**src/rtl/shared_bus_arbiter_pkg.sv**
```systemverilog
// Shared types and helpers for the shared-bus arbiter.
// State encoding, one-hot helper and owner-index width helper.
package shared_bus_arbiter_pkg;

  localparam int MAX_REQ = 16;

  typedef enum logic [1:0] {
    IDLE = 2'd0,
    OWN  = 2'd1,
    TURN = 2'd2
  } state_t;

  function automatic int ow_of(input int n);
    return (n > 1) ? $clog2(n) : 1;
  endfunction

  function automatic logic [MAX_REQ-1:0] onehot(
    input int unsigned idx
  );
    logic [MAX_REQ-1:0] one;
    one = {{(MAX_REQ-1){1'b0}}, 1'b1};
    return one << idx;
  endfunction

endpackage

```
**src/rtl/shared_bus_arbiter_rr_picker.sv**
```systemverilog
// Round-robin picker: first set request at or after ptr.
// Purely combinational; ptr is assumed to be below N_REQ.
module rr_picker #(
  parameter int N_REQ = 4,
  parameter int OW    = 2
) (
  input  logic [N_REQ-1:0] req,
  input  logic [OW-1:0]    ptr,
  output logic             found,
  output logic [OW-1:0]    idx
);

  logic [2*N_REQ-1:0] dbl;
  logic [N_REQ-1:0]   rot;

  // rotate so that bit 0 of rot is requester ptr
  assign dbl = {req, req} >> ptr;
  assign rot = dbl[N_REQ-1:0];

  always_comb begin
    int j;
    j     = 0;
    found = 1'b0;
    idx   = '0;
    for (int k = 0; k < N_REQ; k++) begin
      if (!found && rot[k]) begin
        found = 1'b1;
        j     = int'(ptr) + k;
        if (j >= N_REQ) j = j - N_REQ;
        idx   = OW'(j);
      end
    end
  end

endmodule

```
**src/rtl/shared_bus_arbiter.sv**
```systemverilog
// Round-robin owner FSM and single-driver mux for a shared bus.
// Bounded hold per owner and one dead cycle between owners.
module shared_bus_arbiter
  import shared_bus_arbiter_pkg::*;
#(
  parameter  int N_REQ    = 4,
  parameter  int DW       = 8,
  parameter  int MAX_HOLD = 8,
  localparam int OW       = ow_of(N_REQ)
) (
  input  logic              clk,
  input  logic              rst_n,
  input  logic [N_REQ-1:0]  req,
  input  logic [N_REQ*DW-1:0] req_data,
  output logic [N_REQ-1:0]  gnt,
  output logic [DW-1:0]     bus_data,
  output logic              bus_valid,
  output logic [OW-1:0]     bus_owner,
  output logic              timeout_pulse
);

  localparam int HW = $clog2(MAX_HOLD + 1);

  state_t             state;
  logic [OW-1:0]      ptr;
  logic [OW-1:0]      next_ptr;
  logic [HW-1:0]      hold_cnt;
  logic               hold_done;
  logic               pick_found;
  logic [OW-1:0]      pick_idx;
  logic [MAX_REQ-1:0] pick_oh;

  rr_picker #(
    .N_REQ (N_REQ),
    .OW    (OW)
  ) u_pick (
    .req   (req),
    .ptr   (ptr),
    .found (pick_found),
    .idx   (pick_idx)
  );

  assign pick_oh   = onehot(32'(pick_idx));
  assign hold_done = (hold_cnt == HW'(MAX_HOLD - 1));
  assign next_ptr  = (bus_owner == OW'(N_REQ - 1))
                   ? '0 : bus_owner + 1'b1;

  always_ff @(posedge clk) begin
    if (!rst_n) begin
      state         <= IDLE;
      gnt           <= '0;
      bus_owner     <= '0;
      timeout_pulse <= 1'b0;
      ptr           <= '0;
      hold_cnt      <= '0;
    end else begin
      timeout_pulse <= 1'b0;
      unique case (state)
        IDLE, TURN: begin
          if (pick_found) begin
            state     <= OWN;
            gnt       <= pick_oh[N_REQ-1:0];
            bus_owner <= pick_idx;
            hold_cnt  <= '0;
          end else begin
            state <= IDLE;
            gnt   <= '0;
          end
        end
        OWN: begin
          hold_cnt <= hold_cnt + 1'b1;
          // bus_valid is the owner's live request
          if (!bus_valid || hold_done) begin
            state         <= TURN;
            gnt           <= '0;
            ptr           <= next_ptr;
            timeout_pulse <= bus_valid;
          end
        end
        default: begin
          state <= IDLE;
          gnt   <= '0;
        end
      endcase
    end
  end

  always_comb begin
    bus_data = '0;
    for (int i = 0; i < N_REQ; i++) begin
      bus_data = bus_data
               | (req_data[i*DW +: DW] & {DW{gnt[i]}});
    end
  end

  assign bus_valid = |(gnt & req);

endmodule
```
**config.mk**
```make
export PLATFORM = ihp-sg13g2
export DESIGN_NAME = shared_bus_arbiter
export DESIGN_NICKNAME = d
export VERILOG_FILES = /design/src/rtl/shared_bus_arbiter_pkg.sv /design/src/rtl/shared_bus_arbiter_rr_picker.sv /design/src/rtl/shared_bus_arbiter.sv
export SDC_FILE = /design/constraint.sdc
export NUM_CORES = 1
export LEC_CHECK = 0
export BUFFER_PORTS_ARGS = -buffer_cell sg13g2_buf_4
export CAP_MARGIN = 5
export CORE_MARGIN = 20
export CORE_UTILIZATION = 40
export CTS_CLUSTER_DIAMETER = 80
export DETAILED_ROUTE_END_ITERATION = 10
export HOLD_SLACK_MARGIN = 0.08
export PLACE_DENSITY = 0.8
export SLEW_MARGIN = 20
export SYNTH_ARGS = -nofsm -noshare
export SYNTH_HDL_FRONTEND = slang
export SYNTH_HIERARCHICAL = 1
export SYNTH_SLANG_ARGS = --single-unit
```
**constraint.sdc**
```tcl
create_clock -name clk -period 1.55 [get_ports clk]
set_clock_uncertainty 0.15 [all_clocks]
set_input_delay 0.3875 -clock clk [delete_from_list [all_inputs] [get_ports clk]]
set_output_delay 0.3875 -clock clk [all_outputs]
set_load 0.02 [all_outputs]
```
==> summary.md <==
| Metric | Value |
|---|---|
| Synth Instances | 118 |
| Pre-CTS setup slack | 0.121 ns |
| Worst skew pair latency | 0.18 ns |
| Minimum clock period after layout | 1.42 ns |
| Setup Total Neg Slack | 0 ns |
| CP max FO | 7 |
| Root Driver | buf_2 |
| Total gr overflow | 0 |
| First-pass GRT wire length | 7.31 mm |
| Tapcells | 0 |
| Total number of vias | 1073 |
| Max transition margin | 0.881 |
| RR Startpoint | ptr[1] |
| Num rows | 17 |
| Setup violators final | 0 |
| Hold path startpoint | hold_cnt[1] |
| Syn Area/Cell | 15.3 sq um |
| Largest net degree at the start of global routing | 9 |
| Dpl cell area | about 2600 sq um |
| Area grow syn2layout | 45.4% |
| Slew @ Worst Pin | 0.299 ns |
| Initial antenna violation count | 0 |
| Post-route setup slack | around 0.13 ns |
| Leak | between 100 and 150 nW |
| Status | completed |
| Yosys top cell by area | dfrbpq_1 |
| Worst setup path start | gnt[2] |
| Final WL | 4.69 mm |
| Die H | 107 um |
| CP Class | reg2out |
| Worst hold path type | reg2reg |
| Initial core utilization | 0.420 |
| Final antenna-violating net count | 0 |
| Internal power | 0.743 mW |
| H-tree levels | 2 |
| Pre-antenna DRT Iters | 4 |
| Post-synthesis sequential area ratio | 0.408 |
| FF+latch count, synth | 15 |
| Worst setup SP type | flip-flop |
| Critical Path RT | 1.01 ns |
| Max frequency | 706 MHz |
| CTS Buf Count | 5 |
| Final worst path period share | 0.913 |
| CTS tree | done |
| Drt wl/cell | ~25 um |
| Cell variety after synth | 27 |
| Ports | 54 |
| Synth area leaders | dfrbpq_1, a22oi_1, nand2_1 |
| Cts hold-fix bufs | 0 |
| Reg power frac | 0.601 |
| Postcts setup bufs | 0 |
| Die X | between 100 and 150 um |
| Hold WS | 0.178 ns |
| WP data arrival | slightly below 0.9 ns |
| Worst Setup End Kind | output pin |
| Synthesized area | 1800 sq um |
| Final Hold Fails | 0 |
| Sink Count | 15 |
| IO Port Bufs | 53 |
| Share of layout cells above drive strength 1 | 0.319 |
| Number of DRC markers in iteration 0 | 85 |
| Max-fanout violation count | 0 |
| PostCTS Resize Cnt | 0 |
| Fin area | 2620 sq um |
| Slew Viols, Final | 0 |
| Power density over the cells | ~360 nW/um^2 |
| Commonest cells in the netlist | a22oi_1, nand2_1, dfrbpq_1 |
| Gr usage total | 0.0603 |
| Synth Flop Type | dfrbpq_1 |
| Unrepaired setup endpoints after global routing | no |
| Max Buffers Root-to-Sink | 2 |
| Count leader, synth | a22oi_1 |
| Routability cong. | 0.509 |
| DR DRC count | 0 |
| Vias per cell | ~5.6 |
| Switching pwr | 0.211 mW |
| Clock power frac | 0.155 |
| Max-Cap Viols | 0 |
| Gate power share | 0.244 |
| Vias in the first global route | between 1000 and 1500 |
| Synth Warn # | 4 |
| Antenna Cells | 0 |
| Core area | 4290 sq um |
| Clock transition at path regs | 0.05 ns |
| Post-synth top area share | 0.408 |
| Total Nets Final | 230 |
| Worst vdd ir | 3.09 mV |
| Die Footprint | 11500 sq um |
| Switch share | 0.221 |
==> kinds of logic after synthesis <==
| family | Yosys count | synth area share |
|---|---|---|
| simple gates | 49 | 0.243 |
| other cells | 1 | 0.00403 |
| xor+xnor | 2 | 0.0161 |
| buf+inv | 13 | 0.103 |
| mux | 2 | 0.0201 |
| compound gates | 36 | 0.206 |
| flops | 15 | 0.408 |
==> power groups by stage <==
stage	Sequential, mW	Combinational, mW	Clock (mW)
floorplan	0.579	0.120	0
global placement	0.579	0.226	0
detailed placement	0.579	0.233	0
CTS	0.572	0.234	0.155
global route	0.575	0.254	0.175
finish	0.573	0.233	0.147
==> metrics by stage <==
step	std cells	utilization	power, mW
floorplan	132	-	0.699
global placement	185	0.599	0.805
detailed placement	185	0.599	0.812
CTS	191	0.611	0.961
global route	191	0.611	1.00
finish	191	0.611	0.953
==> registers in the layout, indices dropped and copies added (netlist names) <==
register       cells
state              2
ptr                2
bus_owner          2
timeout_pulse      1
hold_cnt           4
gnt                4
==> critical path, stage by stage, from the launching register on <==
cell      delay, ns
dfrbpq_1       0.27
buf_1          0.17
a22oi_1        0.09
nand2_1        0.06
buf_4          0.11
==> layout make-up <==
type                       count  area [sq um]
sequential                    15           735
multi-input combinational     89           875
fill                         240          1670
timing repair buffer          59           813
clock inverter                 1          5.44
tie                           15           109
clock buffer                   5          45.4
inverter                       7          38.1
==> placed cells by master (no fill, tap or decap) <==
cell type  instances
a21oi_1            7
a221oi_1           2
a22oi_1           19
and2_1             2
buf_1              6
buf_2              5
buf_4             53
dfrbpq_1          15
inv_1              8
mux2_1             2
nand2_1           16
nand2_2            1
nand2b_1           6
nand3_1            1
nand3b_1           3
nand4_1            4
nor2_1             7
nor2_2             1
nor2b_1            4
nor2b_2            1
nor3_1             1
o21ai_1            8
or3_1              1
or4_1              1
tiehi             15
xnor2_1            1
xor2_1             1
==> path summary, 6_finish.rpt <==
kind                                     to  depth (start not counted)  slack (ns)
worst min register to register  hold_cnt[1]                          2        0.18
worst min-delay path            hold_cnt[1]                          2        0.18
worst max register to register       gnt[3]                          5        0.26
worst max-delay path            bus_data[7]                          4        0.13
==> layer usage <==
| layer | track usage | up-vias | part of all wire | wire (um) |
|---|---|---|---|---|
| Metal5 | 0 | - | 0 | 0 |
| Metal4 | 0 | 0 | 0.035 | 165 |
| Metal3 | 0.0934 | 37 | 0.49 | 2320 |
| Metal2 | 0.156 | 469 | 0.47 | 2200 |
| Metal1 | - | 567 | - | - |
Power figures use the tool's default switching activity.
